**src/rtl/alu_issue_pkg.sv**
```systemverilog
// Shared opcode map, ALU control width, FSM state encoding and op helpers
// for the ALU issue controller.
package alu_issue_pkg;

  localparam int unsigned ALU_CTL_W = 13;

  localparam logic [3:0] OP_AND  = 4'd0;
  localparam logic [3:0] OP_OR   = 4'd1;
  localparam logic [3:0] OP_NEG  = 4'd2;
  localparam logic [3:0] OP_NOT  = 4'd3;
  localparam logic [3:0] OP_SUB  = 4'd4;
  localparam logic [3:0] OP_ADD  = 4'd5;
  localparam logic [3:0] OP_MUL  = 4'd6;
  localparam logic [3:0] OP_ROR  = 4'd7;
  localparam logic [3:0] OP_ROL  = 4'd8;
  localparam logic [3:0] OP_DIV  = 4'd9;
  localparam logic [3:0] OP_SHR  = 4'd10;
  localparam logic [3:0] OP_SHL  = 4'd11;
  localparam logic [3:0] OP_SHRA = 4'd12;

  typedef enum logic [1:0] {
    IDLE,
    EXEC,
    RESP
  } state_t;

  // MUL and DIV produce a meaningful high word and use the longer settle time.
  function automatic logic is_wide(input logic [3:0] op);
    return (op == OP_MUL) || (op == OP_DIV);
  endfunction

endpackage

```
**src/rtl/alu_issue_ctrl_if.sv**
```systemverilog
// Request/response handshake bundle between the datapath sequencer (master)
// and the ALU issue controller (slave).
interface alu_issue_ctrl_if;
  logic        req_valid;
  logic        req_ready;
  logic [3:0]  req_op;
  logic [31:0] req_a;
  logic [31:0] req_b;
  logic        rsp_valid;
  logic        rsp_ready;
  logic [31:0] rsp_lo;
  logic [31:0] rsp_hi;
  logic        rsp_hi_valid;
  logic        rsp_err;

  modport master (
    output req_valid, req_op, req_a, req_b, rsp_ready,
    input  req_ready, rsp_valid, rsp_lo, rsp_hi, rsp_hi_valid, rsp_err
  );

  modport slave (
    input  req_valid, req_op, req_a, req_b, rsp_ready,
    output req_ready, rsp_valid, rsp_lo, rsp_hi, rsp_hi_valid, rsp_err
  );
endinterface

```
**src/rtl/alu_op_decode.sv**
```systemverilog
// Combinational opcode decode: one-hot ALU control line, wide (MUL/DIV) flag
// and illegal-opcode flag.
module alu_op_decode
  import alu_issue_pkg::*;
(
  input  logic [3:0]           op,
  output logic [ALU_CTL_W-1:0] ctl,
  output logic                 wide,
  output logic                 illegal
);

  always_comb begin
    illegal = (op > OP_SHRA);
    wide    = is_wide(op);
    ctl     = '0;
    if (!illegal) begin
      ctl = ALU_CTL_W'(1) << op;
    end
  end

endmodule

```
**src/rtl/alu_issue_ctrl.sv**
```systemverilog
// ALU issue controller: accepts op requests, drives operands and one one-hot
// ALU control line for a settle time, returns results. Optional: ALU_DIV0_TRAP_EN.
module alu_issue_ctrl
  import alu_issue_pkg::*;
#(
  parameter int unsigned SIMPLE_WAIT = 1,
  parameter int unsigned MULDIV_WAIT = 4
) (
  input  logic                 clk,
  input  logic                 clr,
  alu_issue_ctrl_if.slave      bus,
  output logic [31:0]          alu_rb,
  output logic [31:0]          alu_ry,
  output logic [ALU_CTL_W-1:0] alu_ctl,
  input  logic [31:0]          alu_lo,
  input  logic [31:0]          alu_hi,
  output logic                 busy
);

  localparam logic [3:0] SIMPLE_CNT = 4'(SIMPLE_WAIT);
  localparam logic [3:0] MULDIV_CNT = 4'(MULDIV_WAIT);

  state_t               state;
  logic [3:0]           cnt;
  logic                 wide_q;
  logic [ALU_CTL_W-1:0] dec_ctl;
  logic                 dec_wide;
  logic                 dec_illegal;
  logic                 reject;

  alu_op_decode u_decode (
    .op      (bus.req_op),
    .ctl     (dec_ctl),
    .wide    (dec_wide),
    .illegal (dec_illegal)
  );

  always_comb begin
`ifdef ALU_DIV0_TRAP_EN
    reject = dec_illegal || ((bus.req_op == OP_DIV) && (bus.req_b == '0));
`else
    reject = dec_illegal;
`endif
  end

  // req_ready/busy/rsp_valid are registered alongside state so every
  // interface output comes straight from a flop.
  always_ff @(posedge clk) begin
    if (!clr) begin
      state            <= IDLE;
      cnt              <= '0;
      wide_q           <= 1'b0;
      alu_rb           <= '0;
      alu_ry           <= '0;
      alu_ctl          <= '0;
      busy             <= 1'b0;
      bus.req_ready    <= 1'b1;
      bus.rsp_valid    <= 1'b0;
      bus.rsp_lo       <= '0;
      bus.rsp_hi       <= '0;
      bus.rsp_hi_valid <= 1'b0;
      bus.rsp_err      <= 1'b0;
    end else begin
      unique case (state)
        IDLE: begin
          if (bus.req_valid) begin
            alu_rb        <= bus.req_a;
            alu_ry        <= bus.req_b;
            wide_q        <= dec_wide;
            busy          <= 1'b1;
            bus.req_ready <= 1'b0;
            if (reject) begin
              state            <= RESP;
              bus.rsp_valid    <= 1'b1;
              bus.rsp_lo       <= '0;
              bus.rsp_hi       <= '0;
              bus.rsp_hi_valid <= 1'b0;
              bus.rsp_err      <= 1'b1;
            end else begin
              state   <= EXEC;
              alu_ctl <= dec_ctl;
              cnt     <= dec_wide ? MULDIV_CNT : SIMPLE_CNT;
            end
          end
        end
        EXEC: begin
          if (cnt == 4'd1) begin
            state            <= RESP;
            cnt              <= '0;
            alu_ctl          <= '0;
            bus.rsp_valid    <= 1'b1;
            bus.rsp_lo       <= alu_lo;
            bus.rsp_hi       <= wide_q ? alu_hi : '0;
            bus.rsp_hi_valid <= wide_q;
            bus.rsp_err      <= 1'b0;
          end else begin
            cnt <= cnt - 4'd1;
          end
        end
        RESP: begin
          if (bus.rsp_ready) begin
            state         <= IDLE;
            bus.rsp_valid <= 1'b0;
            busy          <= 1'b0;
            bus.req_ready <= 1'b1;
          end
        end
        default: state <= IDLE;
      endcase
    end
  end

endmodule

```
**src/flat_wrapper.sv**
```systemverilog
// flat-port wrapper written by rule: the top's interface ports become plain ports
module alu_issue_ctrl_flat import alu_issue_pkg::*;
#(
  parameter int unsigned SIMPLE_WAIT = 1,
  parameter int unsigned MULDIV_WAIT = 4
)
  (clk, clr, alu_rb, alu_ry, alu_ctl, alu_lo, alu_hi, busy, bus_req_valid, bus_req_op, bus_req_a, bus_req_b, bus_rsp_ready, bus_req_ready, bus_rsp_valid, bus_rsp_lo, bus_rsp_hi, bus_rsp_hi_valid, bus_rsp_err);
  alu_issue_ctrl_if bus_i ();
  input  logic clk;
  input  logic clr;
  output logic [31:0] alu_rb;
  output logic [31:0] alu_ry;
  output logic [ALU_CTL_W-1:0] alu_ctl;
  input  logic [31:0] alu_lo;
  input  logic [31:0] alu_hi;
  output logic busy;
  input wire logic [$bits(bus_i.req_valid)-1:0] bus_req_valid;
  input wire logic [$bits(bus_i.req_op)-1:0] bus_req_op;
  input wire logic [$bits(bus_i.req_a)-1:0] bus_req_a;
  input wire logic [$bits(bus_i.req_b)-1:0] bus_req_b;
  input wire logic [$bits(bus_i.rsp_ready)-1:0] bus_rsp_ready;
  output wire logic [$bits(bus_i.req_ready)-1:0] bus_req_ready;
  output wire logic [$bits(bus_i.rsp_valid)-1:0] bus_rsp_valid;
  output wire logic [$bits(bus_i.rsp_lo)-1:0] bus_rsp_lo;
  output wire logic [$bits(bus_i.rsp_hi)-1:0] bus_rsp_hi;
  output wire logic [$bits(bus_i.rsp_hi_valid)-1:0] bus_rsp_hi_valid;
  output wire logic [$bits(bus_i.rsp_err)-1:0] bus_rsp_err;
  assign bus_i.req_valid = bus_req_valid;
  assign bus_i.req_op = bus_req_op;
  assign bus_i.req_a = bus_req_a;
  assign bus_i.req_b = bus_req_b;
  assign bus_i.rsp_ready = bus_rsp_ready;
  assign bus_req_ready = bus_i.req_ready;
  assign bus_rsp_valid = bus_i.rsp_valid;
  assign bus_rsp_lo = bus_i.rsp_lo;
  assign bus_rsp_hi = bus_i.rsp_hi;
  assign bus_rsp_hi_valid = bus_i.rsp_hi_valid;
  assign bus_rsp_err = bus_i.rsp_err;
  alu_issue_ctrl #(.SIMPLE_WAIT(SIMPLE_WAIT), .MULDIV_WAIT(MULDIV_WAIT)) u_core (.clk(clk), .clr(clr), .bus(bus_i), .alu_rb(alu_rb), .alu_ry(alu_ry), .alu_ctl(alu_ctl), .alu_lo(alu_lo), .alu_hi(alu_hi), .busy(busy));
endmodule
```
**config.mk**
```make
export PLATFORM = ihp-sg13g2
export DESIGN_NAME = alu_issue_ctrl_flat
export DESIGN_NICKNAME = d
export VERILOG_FILES = /design/src/rtl/alu_issue_pkg.sv /design/src/rtl/alu_issue_ctrl_if.sv /design/src/rtl/alu_op_decode.sv /design/src/rtl/alu_issue_ctrl.sv /design/src/flat_wrapper.sv
export SDC_FILE = /design/constraint.sdc
export NUM_CORES = 1
export LEC_CHECK = 0
export BUFFER_PORTS_ARGS = -buffer_cell sg13g2_buf_1
export CORE_ASPECT_RATIO = 2
export CORE_MARGIN = 20
export CORE_UTILIZATION = 51
export DETAILED_ROUTE_END_ITERATION = 8
export HOLD_SLACK_MARGIN = 0.12
export MAX_ROUTING_LAYER = Metal4
export PLACE_DENSITY_LB_ADDON = 0.12
export SYNTH_ARGS = -nofsm -noshare
export SYNTH_HDL_FRONTEND = slang
export SYNTH_SLANG_ARGS = --single-unit
```
**constraint.sdc**
```tcl
create_clock -name clk -period 1.6 [get_ports clk]
set_input_delay 0.08 -clock clk [delete_from_list [all_inputs] [get_ports clk]]
set_output_delay 0.08 -clock clk [all_outputs]
set_load 0.03 [all_outputs]
```
**ihp-sg13g2_excerpts/config.mk**
```make
# Excerpt of ihp-sg13g2/config.mk
# A value set with ?= is a default, which the design's own settings replace.
export DONT_USE_CELLS += \
sg13g2_lgcp_1 \
sg13g2_sighold \
sg13g2_slgcp_1 \
sg13g2_dfrbp_2
export CORE_MARGIN ?= 17.5
export PLACE_DENSITY ?= 0.65
export MIN_ROUTING_LAYER    ?= Metal2
export MAX_ROUTING_LAYER    ?= Metal5
```
**ihp-sg13g2_excerpts/tech.lef**
```lef
# Excerpt of ihp-sg13g2/lef/sg13g2_tech.lef
LAYER Metal1
  TYPE ROUTING ;
  DIRECTION HORIZONTAL ;
  PITCH 0.42 ;
  WIDTH 0.16 ;
END Metal1
LAYER Metal2
  TYPE ROUTING ;
  DIRECTION VERTICAL ;
  PITCH 0.48 ;
  WIDTH 0.20 ;
END Metal2
LAYER Metal3
  TYPE ROUTING ;
  DIRECTION HORIZONTAL ;
  PITCH 0.42 ;
  WIDTH 0.20 ;
END Metal3
LAYER Metal4
  TYPE ROUTING ;
  DIRECTION VERTICAL ;
  PITCH 0.48 ;
  WIDTH 0.20 ;
END Metal4
LAYER Metal5
  TYPE ROUTING ;
  DIRECTION HORIZONTAL ;
  PITCH 0.42 ;
  WIDTH 0.20 ;
END Metal5
# Excerpt of ihp-sg13g2/lef/sg13g2_stdcell.lef
SITE CoreSite
  CLASS CORE ;
  SIZE 0.48 BY 3.78 ;
END CoreSite
```
**ihp-sg13g2_excerpts/setRC.tcl**
```tcl
# Excerpt of ihp-sg13g2/setRC.tcl
# kohm/um and pF/um, for estimates until the routed wires are extracted.
set_layer_rc -layer Metal2 -resistance 2.53519E-03 -capacitance 1.69121E-04
set_layer_rc -layer Metal3 -resistance 1.54329E-03 -capacitance 1.82832E-04
set_layer_rc -layer Metal4 -resistance 6.31424E-04 -capacitance 1.66454E-04
set_layer_rc -layer Metal5 -resistance 6.84051E-04 -capacitance 8.57431E-05
set_wire_rc -signal -resistance 2.07259E-03 -capacitance 1.73072E-04
set_wire_rc -clock -resistance 2.48603E-03 -capacitance 1.44812E-04
```
**ihp-sg13g2_excerpts/cells.lib**
```liberty
/* Excerpt of the cell library that the flow read, with its values unchanged. Cells: for some kinds
   of gate, the type with the most instances after synthesis of the first run. Some cells of the
   worst setup path after layout of the first run are included. Delay tables are given for some arcs
   of that path. Further tables are examples, with their first few index points only. Everything
   else is left out. */
/* ihp-sg13g2/lib/sg13g2_stdcell_typ_1p20V_25C.lib */
library (sg13g2_stdcell_typ_1p20V_25C) {
  delay_model : table_lookup;
  capacitive_load_unit (1,pf);
  leakage_power_unit : "1pW";
  time_unit : "1ns";
  voltage_unit : "1V";
  nom_temperature : 25;
  nom_voltage : 1.2;
  operating_conditions (sg13g2_stdcell_typ_1p20V_25C) {
    process : 1;
    temperature : 25;
    voltage : 1.2;
  }
  lu_table_template (TIMING_DELAY_7x7ds1) {
    variable_1 : input_net_transition;
    variable_2 : total_output_net_capacitance;
  }
  power_lut_template (passive_POWER_7x1ds1) {
    variable_1 : input_transition_time;
  }
  cell (sg13g2_and2_1) {
    area : 9.072;
    cell_leakage_power : 137.61;
    pin (X) {
      direction : "output";
      function : "(A*B)";
      max_capacitance : 0.3;
    }
    pin (A) {
      direction : "input";
      capacitance : 0.00254256;
    }
    pin (B) {
      direction : "input";
      capacitance : 0.00253612;
    }
  }
  cell (sg13g2_buf_4) {
    area : 14.5152;
    pin (X) {
      direction : "output";
      function : "A";
      max_capacitance : 1.2;
      timing () {
        related_pin : "A";
        timing_sense : positive_unate;
        timing_type : combinational;
        cell_rise (TIMING_DELAY_7x7ds1) {
          index_1 ("0.0186, 0.0966, 0.174, 0.3294, 0.6408, 1.263, 2.5074");
          index_2 ("0.001, 0.0936, 0.156, 0.2592, 0.432, 0.72, 1.2");
          values ( \
            "0.0708627, 0.146472, 0.190494, 0.262318, 0.382614, 0.582578, 0.915767", \
            "0.112562, 0.189354, 0.233147, 0.305124, 0.425221, 0.625319, 0.958699", \
            "0.142069, 0.221334, 0.264958, 0.336668, 0.456993, 0.657009, 0.989728", \
            "0.186016, 0.270647, 0.313167, 0.384914, 0.504516, 0.704125, 1.03711", \
            "0.250398, 0.343617, 0.387176, 0.458528, 0.576566, 0.774763, 1.10751", \
            "0.343592, 0.452729, 0.497676, 0.567669, 0.685707, 0.882699, 1.21466", \
            "0.476174, 0.609273, 0.659483, 0.731131, 0.84833, 1.04444, 1.3752" \
          );
        }
      }
    }
    pin (A) {
      direction : "input";
      capacitance : 0.00370215;
    }
  }
  cell (sg13g2_dfrbpq_1) {
    area : 48.9888;
    cell_leakage_power : 510.516;
    pin (Q) {
      direction : "output";
      function : "IQ";
      max_capacitance : 0.3;
    }
    pin (CLK) {
      direction : "input";
      capacitance : 0.00276968;
      internal_power () {
        rise_power (passive_POWER_7x1ds1) {
          index_1 ("0.0186, 0.0966, 0.174");
          values ( \
            "0.0110468, 0.0106605, 0.0106869" \
          );
        }
      }
    }
    pin (D) {
      direction : "input";
      capacitance : 0.00141962;
    }
    pin (RESET_B) {
      direction : "input";
      capacitance : 0.00508666;
    }
    ff (IQ,IQN) {
      clear : "RESET_B'";
      clocked_on : "CLK";
      next_state : "D";
    }
  }
  cell (sg13g2_nand2_1) {
    area : 7.2576;
    cell_leakage_power : 81.2456;
    pin (Y) {
      direction : "output";
      function : "!(A*B)";
      max_capacitance : 0.3;
    }
    pin (A) {
      direction : "input";
      capacitance : 0.00288593;
    }
    pin (B) {
      direction : "input";
      capacitance : 0.00297812;
    }
  }
  cell (sg13g2_nand2b_1) {
    area : 9.072;
    pin (Y) {
      direction : "output";
      function : "!(!A_N*B)";
      max_capacitance : 0.3;
      timing () {
        related_pin : "A_N";
        timing_sense : positive_unate;
        timing_type : combinational;
        cell_fall (TIMING_DELAY_7x7ds1) {
          index_1 ("0.0186, 0.0966, 0.174, 0.3294, 0.6408, 1.263, 2.5074");
          index_2 ("0.001, 0.0234, 0.039, 0.0648, 0.108, 0.18, 0.3");
          values ( \
            "0.0626503, 0.158686, 0.222765, 0.32854, 0.505194, 0.799829, 1.29049", \
            "0.0948581, 0.191487, 0.25572, 0.361616, 0.538731, 0.83314, 1.32399", \
            "0.11484, 0.211766, 0.276001, 0.381948, 0.558875, 0.853438, 1.34449", \
            "0.142651, 0.240671, 0.305152, 0.411212, 0.588038, 0.882696, 1.37386", \
            "0.179495, 0.280579, 0.34457, 0.450354, 0.627321, 0.922105, 1.41301", \
            "0.224471, 0.333789, 0.397423, 0.502937, 0.67897, 0.973889, 1.46451", \
            "0.27708, 0.403655, 0.467955, 0.573956, 0.750569, 1.04411, 1.53455" \
          );
        }
      }
    }
    pin (A_N) {
      direction : "input";
      capacitance : 0.00224218;
    }
    pin (B) {
      direction : "input";
      capacitance : 0.00302537;
    }
  }
}
```
* The excerpt's cells in the synthesized netlist of the first run *
cells by type
  cell type                      count  area of all instances (um^2)
  dfrbpq_1                       153    7495.3
  nand2_1                        142    1030.6
  and2_1                         80     725.8
  buf_4                          5      72.6
  nand2b_1                       4      36.3
  types not in the excerpt (25)  326    3360.2
  total                          710    12720.7

* Worst setup path after layout of the first run, arc by arc *
Extracted parasitics: loads include the wires, and delays are computed at the effective capacitance, not at the whole load.

launch
  kind = register to register
  launch clock arrival = 0.3666 ns

arcs
  cell type      timing arc  edges         wire delay to the input (ns)  slew at the input (ns)  fanout  load (pF)  cell delay (ns)
  dfrbpq_1       CLK -> Q    rise -> fall  0.0000                        0.0244                  8       0.0358     0.2391
  nand2b_1       A_N -> Y    fall -> fall  0.0006                        0.1150                  3       0.0166     0.1670
  nor2_2         B -> Y      fall -> rise  0.0001                        0.1103                  4       0.0241     0.1402
  buf_4          A -> X      rise -> rise  0.0005                        0.1222                  8       0.0508     0.1635
  buf_1          A -> X      rise -> rise  0.0006                        0.0678                  6       0.0278     0.1489
  nand2_1        B -> Y      rise -> fall  0.0002                        0.1194                  1       0.0046     0.0815
  a21oi_1        A1 -> Y     fall -> rise  0.0000                        0.0479                  1       0.0020     0.0624
  dlygate4sd3_1  A -> X      rise -> rise  0.0000                        0.0638                  1       0.0026     0.3743

at the end point
  arrival = 1.7457 ns
  required time = 1.8512 ns
  setup slack = 0.1056 ns

==> results of run 1 <==
==> power groups by stage <==
stage          sequential (uW)  clock (uW)  combinational (uW)
2_1_floorplan             5620           0                 416
3_3_place_gp              5490           0                 818
3_5_place_dp              5490           0                 822
4_1_cts                   5450        4320                1030
5_1_grt                   5470        4520                1160
6_report                  5460        4300                1070
==> logic make-up after synthesis <==
| group | share of synthesized area, % |
|---|---|
| AND/OR/NAND/NOR | 20.1 |
| flip-flops | 58.9 |
| AO/OA/AOI/OAI | 9.01 |
| buffers and inverters | 5.68 |
| multiplexers | 6.28 |
| other | 0.0571 |
==> placed cells by master (no fill, tap or decap), types with 8 or more instances in the layout <==
| master | n |
|---|---|
| tiehi | 153 |
| buf_2 | 8 |
| buf_16 | 16 |
| nand2_2 | 30 |
| inv_1 | 45 |
| mux2_1 | 44 |
| o21ai_1 | 40 |
| nand2_1 | 141 |
| dlygate4sd3_1 | 138 |
| nor2b_1 | 8 |
| buf_1 | 341 |
| a21oi_1 | 75 |
| nor2_1 | 19 |
| dfrbpq_1 | 153 |
| and2_1 | 80 |
| buf_8 | 33 |
==> synth_stat cells <==
library cell	count
dfrbpq_1	153
nand2_1	142
and2_1	80
a21oi_1	75
mux2_1	44
o21ai_1	40
inv_1	38
buf_1	31
nand2_2	29
nor2_1	21
nor2b_1	8
buf_2	6
buf_4	5
buf_8	5
nand2b_1	4
a21o_1	3
a221oi_1	3
nand3_1	3
nor3_1	3
or3_1	3
a22oi_1	2
nand3b_1	2
nand4_1	2
nor2_2	2
buf_16	1
nand2b_2	1
nor4_1	1
nor4_2	1
or2_1	1
tiehi	1
==> what timing repair did <==
| item | in CTS | in global routing |
|---|---|---|
| resized for setup | 0 | 6 |
| setup endpoints to repair | 0 | 3 |
| hold buffers | 138 | 0 |
| hold endpoints to repair | 140 | 0 |
==> critical path, delay by kind of cell, from the launching register on <==
kind,cells,cell delay (ns)
buffers and inverters,3,0.68
and+or+nand+nor,3,0.39
DFF,1,0.24
AOI/OAI and AO/OA,1,0.06
==> routing by layer <==
layer	global-route usage, %	vias to the layer above	share of wire, %
Metal3	17.0	187	43
Metal5	-	-	0
Metal2	32.2	3193	54
Metal4	0.301	0	3.6
Metal1	-	3573	-
==> path summary, 6_finish.rpt <==
path / end / cells past startpoint
max: u_core.alu_rb[7] / 7
min: u_core.alu_ctl[7] / 4
max reg2reg: u_core.alu_rb[7] / 7
min reg2reg: u_core.bus.rsp_err / 2
==> registers in the layout, summed over array words and instances (netlist names) <==
| name | cells |
|---|---|
| u_core.alu_ctl | 13 |
| u_core.alu_rb | 32 |
| u_core.alu_ry | 32 |
| u_core.bus.req_ready | 1 |
| u_core.bus.rsp_err | 1 |
| u_core.bus.rsp_hi | 32 |
| u_core.bus.rsp_hi_valid | 1 |
| u_core.bus.rsp_lo | 32 |
| u_core.bus.rsp_valid | 1 |
| u_core.busy | 1 |
| u_core.cnt | 4 |
| u_core.state | 2 |
| u_core.wide_q | 1 |
==> final cells by class <==
| cell class | count | area [um2] | area share (%) |
|---|---|---|---|
| Tie cell | 153 | 1110 | 5.63 |
| Clock buffer | 49 | 1500 | 7.62 |
| Timing Repair Buffer | 491 | 4860 | 24.6 |
| Sequential cell | 153 | 7500 | 38.0 |
| Multi-Input combinational cell | 470 | 4520 | 22.9 |
| Inverter | 38 | 207 | 1.05 |
| Clock inverter | 7 | 38.1 | 0.193 |
==> stage by stage <==
stage                     hold slack (ns)  cells  power [uW]
final                               0.139   1361       10800
after CTS                           0.127   1362       10800
after global routing                0.130   1361       11100
after floorplan                     0.169    862        6030
after detailed placement            0.243   1168        6320
after global placement              0.239   1167        6310
==> reports/summary.txt, run 1 <==
Cell Rows - 58
Drt pass-1 iters - 4
Post-Place Cell Area - 15,900 um2
Syn Area/Cell - 17.9 um2
Hold crit path type - input port to register
Worst-Skew Late Latency - 0.37 ns
Finished Core Util - 80.8%
CTS tree - done
Num CTS Buffers - 49
Pwr/cell area - 549 nW/um2
Status - finished with violations
Final TNS setup - 0 ns
Design area - 19,700 um2
Synthesis warning total - 1
Dpl ws - 0.182 ns
Slew margin rel. - 86.8%
# port buffers - 281
Setup Viol. Count Final - 0
Max Fclk - 669 MHz
Largest net degree at the start of global routing - 17
Total core area - 24,400 um2
Skew final - 0.00902 ns
Hold wc startpoint - bus_req_op[2]
Initial Util - 52.1%
Switching Fraction - 18.3%
Synth Cell Area - 12,700 um2
Worst-case vdd ir drop - 10.4 mV
Violated checks - max-fanout violations
Synth area leaders - dfrbpq_1, nand2_1, mux2_1
Antenna violations before repair - 0
Synth Register Bits - 153
GR Util All Layers - 16.5%
Critical Path End Type - register
Metal3 wire len - 14,800 um
CTS root buffer - buf_8
CP peak stage delay - 0.37 ns
Pins over their fanout limit - 1
Layout cell share with drive strength beyond 1 - 7.20%
DRT iter0 DRCs - 391
Sequential-to-total area share from yosys stat - 58.9%
Final wirelength - 34,800 um
Global-route wire length before repair - 53,000 um
DIE AREA - 39,900 um2
Vias per cell - 5.11
DR WL Metal4 - 1230 um
Vias - 6,953
Metal2 WL - 18,700 um
Comb power frac - 9.9%
Die H - 263 um
Critical path fanouts, max - 8
P_sw - 1980 uW
Synth Instances - 710
# nets final - 1,492
Part of the power in the clock network - 39.7%
R2r startpoint - u_core.state[0]
DRC viols - 0
Final GP Congestion - 0.748
Gr ovfl total - 0
Max Root-Sink Buffers - 3
Slowest CP cell - dlygate4sd3_1
Final Slew Violations - 0
# fillers - 902
Area added between synthesis and finish - 55.1%
Setup ws final - 0.106 ns
Via count of the first global-routing pass - 7,223
Post-CTS Setup Inserts - 0
Critical-path cell list - nand2b_1 -> nor2_2 -> buf_4 -> buf_1 -> nand2_1 -> a21oi_1 -> dlygate4sd3_1
Sequential share of power - 50.4%
WL per Instance - 25.5 um
CP Launch Point - u_core.state[0]
Lkg Pwr - 0.465 uW
DP HPWL - 23,700 um
Critical Path RT - 1.85 ns
Final worst-path cycle share - 93.4%
Unique cell type count in the Yosys netlist - 30
Reg clk slew, reported paths - 0.03 ns
Die X - 152 um
Max Cap Viol - 0
CTS H-Tree Depth - 5
Tapcells inserted - 0
CTS sink cnt - 153
Area share of the largest cell type after synthesis - 58.9%
Period minus WS final - 1.49 ns
Reg2reg setup slack - 0.11 ns
CP Data Arrival Time - 1.75 ns
Synth area leader - dfrbpq_1
Diode count - 0
Hold Violations, Final - 0
Internal power - 8840 uW
Startpoint Class - register
Antenna Violating Nets Remaining - 0
# IOs - 282
Critical setup path kind - register to register
Worst Max-Slew Pin Slew - 0.332 ns
Power figures use the tool's default switching activity.
==> inputs of run 2 (changes only) <==
ABC_AREA = 1   (was unset)
==> run 2 against run 1 <==
The flow still finishes with violations (max-fanout violations). Core utilization down 2.1 points. Highest routed layer unchanged. Clock skew shrank 0.0033 ns. Critical path depth grew 7. Global-route usage is 0.52 points higher. Largest power group unchanged. Non-clock buffer count is 26 higher. Largest cell class unchanged. Combinational power grew to 4.4 times the previous value. Sequential power grew 27%.
==> reports/summary.txt, run 2 <==
Status - finished with violations
Violated checks - max-fanout violations
# IOs - 282 (unchanged)
P_sw - 4890 uW (+150%)
Sequential share of power - 43.7% (-6.7 points)
Critical-path cell list - dlygate4sd3_1 -> buf_1 -> nand2_2 -> inv_1 -> nand2_1 -> nand2_1 -> nand2_1 -> nor2_2 -> buf_8 -> buf_1 -> buf_2 -> nand2_1 -> nand2_1 -> nor2_1
Area added between synthesis and finish - 51.7%
Total power - 15,900 uW (+47%)
Pwr/cell area - 781 nW/um2 (+42%)
CTS sink cnt - 153 (unchanged)
Synth area leader - dfrbpq_1
Slew margin rel. - 89.5% (+2.8 points)
CP Launch Point - bus_req_op[2]
Commonest non-fill, non-tap cell in the layout - buf_1
Total core area - 25,900 um2 (+6.1%)
CTS tree - done
Die H - 270 um (+2.4%)
Die X - 155 um (+2.1%)
Final GP Congestion - 0.732 (-2.0%)
Skew final - 0.00570 ns (-0.00333 ns)
RSZ-0062 raised after global routing - no
DP HPWL - 25,800 um (+8.9%)
Synth top cells by count - nand2_1, dfrbpq_1, a21oi_1
Part of the power in the clock network - 27.1% (-13 points)
Critical Path RT - 1.85 ns (about the same)
Critical path fanouts, max - 8 (unchanged)
Tapcells inserted - 0 (unchanged)
Largest net degree at the start of global routing - 17 (unchanged)
Critical setup path kind - input port to register
Synth area leaders - dfrbpq_1, nand2_1, a21oi_1
# port buffers - 281 (unchanged)
GR Util All Layers - 17.1% (+0.52 points)
Via count of the first global-routing pass - 7,934 (+9.8%)
Syn Area/Cell - 15.7 um2 (-12%)
Finished Layout Cells - 1,519 (+12%)
CP peak stage delay - 0.35 ns (-0.02 ns)
Final worst-path cycle share - 91.9% (-1.5 points)
Worst hold slack - 0.282 ns (+0.143 ns)
Synth Register Bits - 153 (unchanged)
Critical Path End Type - register
Period minus WS final - 1.47 ns (-0.0245 ns)
Vias - 7,836 (+13%)
Num CTS Buffers - 49 (unchanged)
WL per Instance - 25.0 um (-2.0%)
Startpoint Class - input port
Synth Instances - 855 (+20%)
Switching Fraction - 30.7% (+12 points)
Worst-Skew Late Latency - 0.36 ns (about the same)
Cell Rows - 60 (+3.4%)
DRT iter0 DRCs - 535 (+37%)
Worst Max-Slew Pin Slew - 0.263 ns (-0.0693 ns)
Comb power frac - 29.2% (+19 points)
Crit-path most repeated cell - nand2_1
DIE AREA - 41,700 um2 (+4.5%)
Sequential-to-total area share from yosys stat - 55.7% (-3.2 points)
Post-CTS Setup Inserts - 0 (unchanged)
Gr ovfl total - 0 (unchanged)
Final Slew Violations - 0 (unchanged)
# nets final - 1,650 (+11%)
CTS root buffer - buf_8
Layout cell share with drive strength beyond 1 - 7.04% (-0.16 points)
Critical path buffers and inverters - 6 (+3)
Diode count - 0 (unchanged)
Antenna Violating Nets Remaining - 0 (unchanged)
Slowest CP cell - dlygate4sd3_1
Unique cell type count in the Yosys netlist - 26 (-13%)
Synthesis warning total - 1 (unchanged)
Commonest cells after routing, fill and taps aside - buf_1, nand2_1, tiehi, dfrbpq_1, dlygate4sd3_1
Global-route wire length before repair - 58,000 um (+9.4%)
Hold Violations, Final - 0 (unchanged)
Reg clk slew, reported paths - 0.03 ns (about the same)
Initial Util - 51.9% (-0.20 points)
Top Family by Delay on Critical Path - buffers and inverters
Area share of the largest cell type after synthesis - 55.7% (-3.2 points)
Worst-case vdd ir drop - 16.5 mV (+59%)
Vias per cell - 5.16 (+0.98%)
Setup Viol. Count Final - 0 (unchanged)
Hold wc startpoint - bus_req_a[18]
Internal power - 11,000 uW (+25%)
Antenna violations before repair - 0 (unchanged)
Max Cap Viol - 0 (unchanged)
Final TNS setup - 0 ns (unchanged)
Final wirelength - 38,000 um (+9.3%)
R2r startpoint - u_core.state[0]
Synth Cell Area - 13,400 um2 (+5.7%)
Post-synth top flop - dfrbpq_1
Reg2reg setup slack - 0.17 ns (+0.06 ns)
CTS H-Tree Depth - 5 (unchanged)
CP Data Arrival Time - 1.72 ns (-0.03 ns)
Drt pass-1 iters - 5 (+1)
Pins over their fanout limit - 1 (unchanged)
Hold crit path type - input port to register
DRC viols - 0 (unchanged)
Max Root-Sink Buffers - 3 (unchanged)
Max Fclk - 680 MHz (+1.7%)
Lkg Pwr - 0.508 uW (+9.3%)
Placed cell count - 1,325 (+13%)
Most frequent cell after synthesis - nand2_1
## run 2: final timing paths
kind | to | cells after the start
setup / recovery | u_core.bus.rsp_lo[20] | 14
hold / removal | u_core.alu_rb[18] | 4
setup reg to reg | u_core.alu_ctl[6] | 8
hold reg to reg | u_core.alu_rb[30] | 2
## run 2: metal layers
metal | GRT usage [%] | wire, um | vias to the layer above
Metal1 | - | - | 4016
Metal2 | 32.5 | 19800 | 3568
Metal3 | 17.7 | 16400 | 252
Metal4 | 0.773 | 1810 | 0
Metal5 | - | 0 | -
## run 2: layout make-up
type / instances / area [um2]
tie: 153 / 1110
clock buffer: 49 / 1500
inverter: 81 / 461
clock inverter: 7 / 38.1
sequential: 153 / 7500
multi-input combinational: 559 / 4740
fill: 1051 / 5510
timing repair buffer: 517 / 5050
## run 2: worst min-delay path, cell delays in order
cell and delay (ns):
dlygate4sd3_1 0.34, buf_1 0.06, o21ai_1 0.06, a21oi_1 0.04
## run 2: power groups by stage
| stage | Combinational, uW | Clock (uW) | Sequential (uW) |
|---|---|---|---|
| 6_report | 4660 | 4320 | 6960 |
| 3_5_place_dp | 4260 | 0 | 6970 |
| 5_1_grt | 5130 | 4520 | 7030 |
| 4_1_cts | 4540 | 4360 | 6930 |
| 2_1_floorplan | 2360 | 0 | 7780 |
| 3_3_place_gp | 4200 | 0 | 6940 |
## run 2: kinds of logic (layout without fill, tap and decap cells)
family	count (synthesis)	count (layout)	synth area share, %
xor gates and xnor gates	1	1	0.108
and+or+nand+nor	375	375	22.7
other	1	153	0.0540
buffers and inverters	142	654	9.00
DFF	153	153	55.7
AOI/OAI and AO/OA	183	183	12.4
## run 2: what timing repair did
action,4_1_cts,5_1_grt
gates resized for setup,0,3
hold buffers,138,0
endpoints found under the hold margin,141,0
setup endpoints to repair,0,8
## run 2: stage by stage
step | util, % | cell area, um2 | worst slack, ns
floorplan | - | 14600 | 0.559
global placement | 64.0 | 16600 | 0.250
detailed placement | 64.0 | 16600 | 0.0920
CTS | 78.7 | 20400 | 0.104
global route | 78.7 | 20400 | 0.0213
finish | 78.7 | 20400 | 0.130
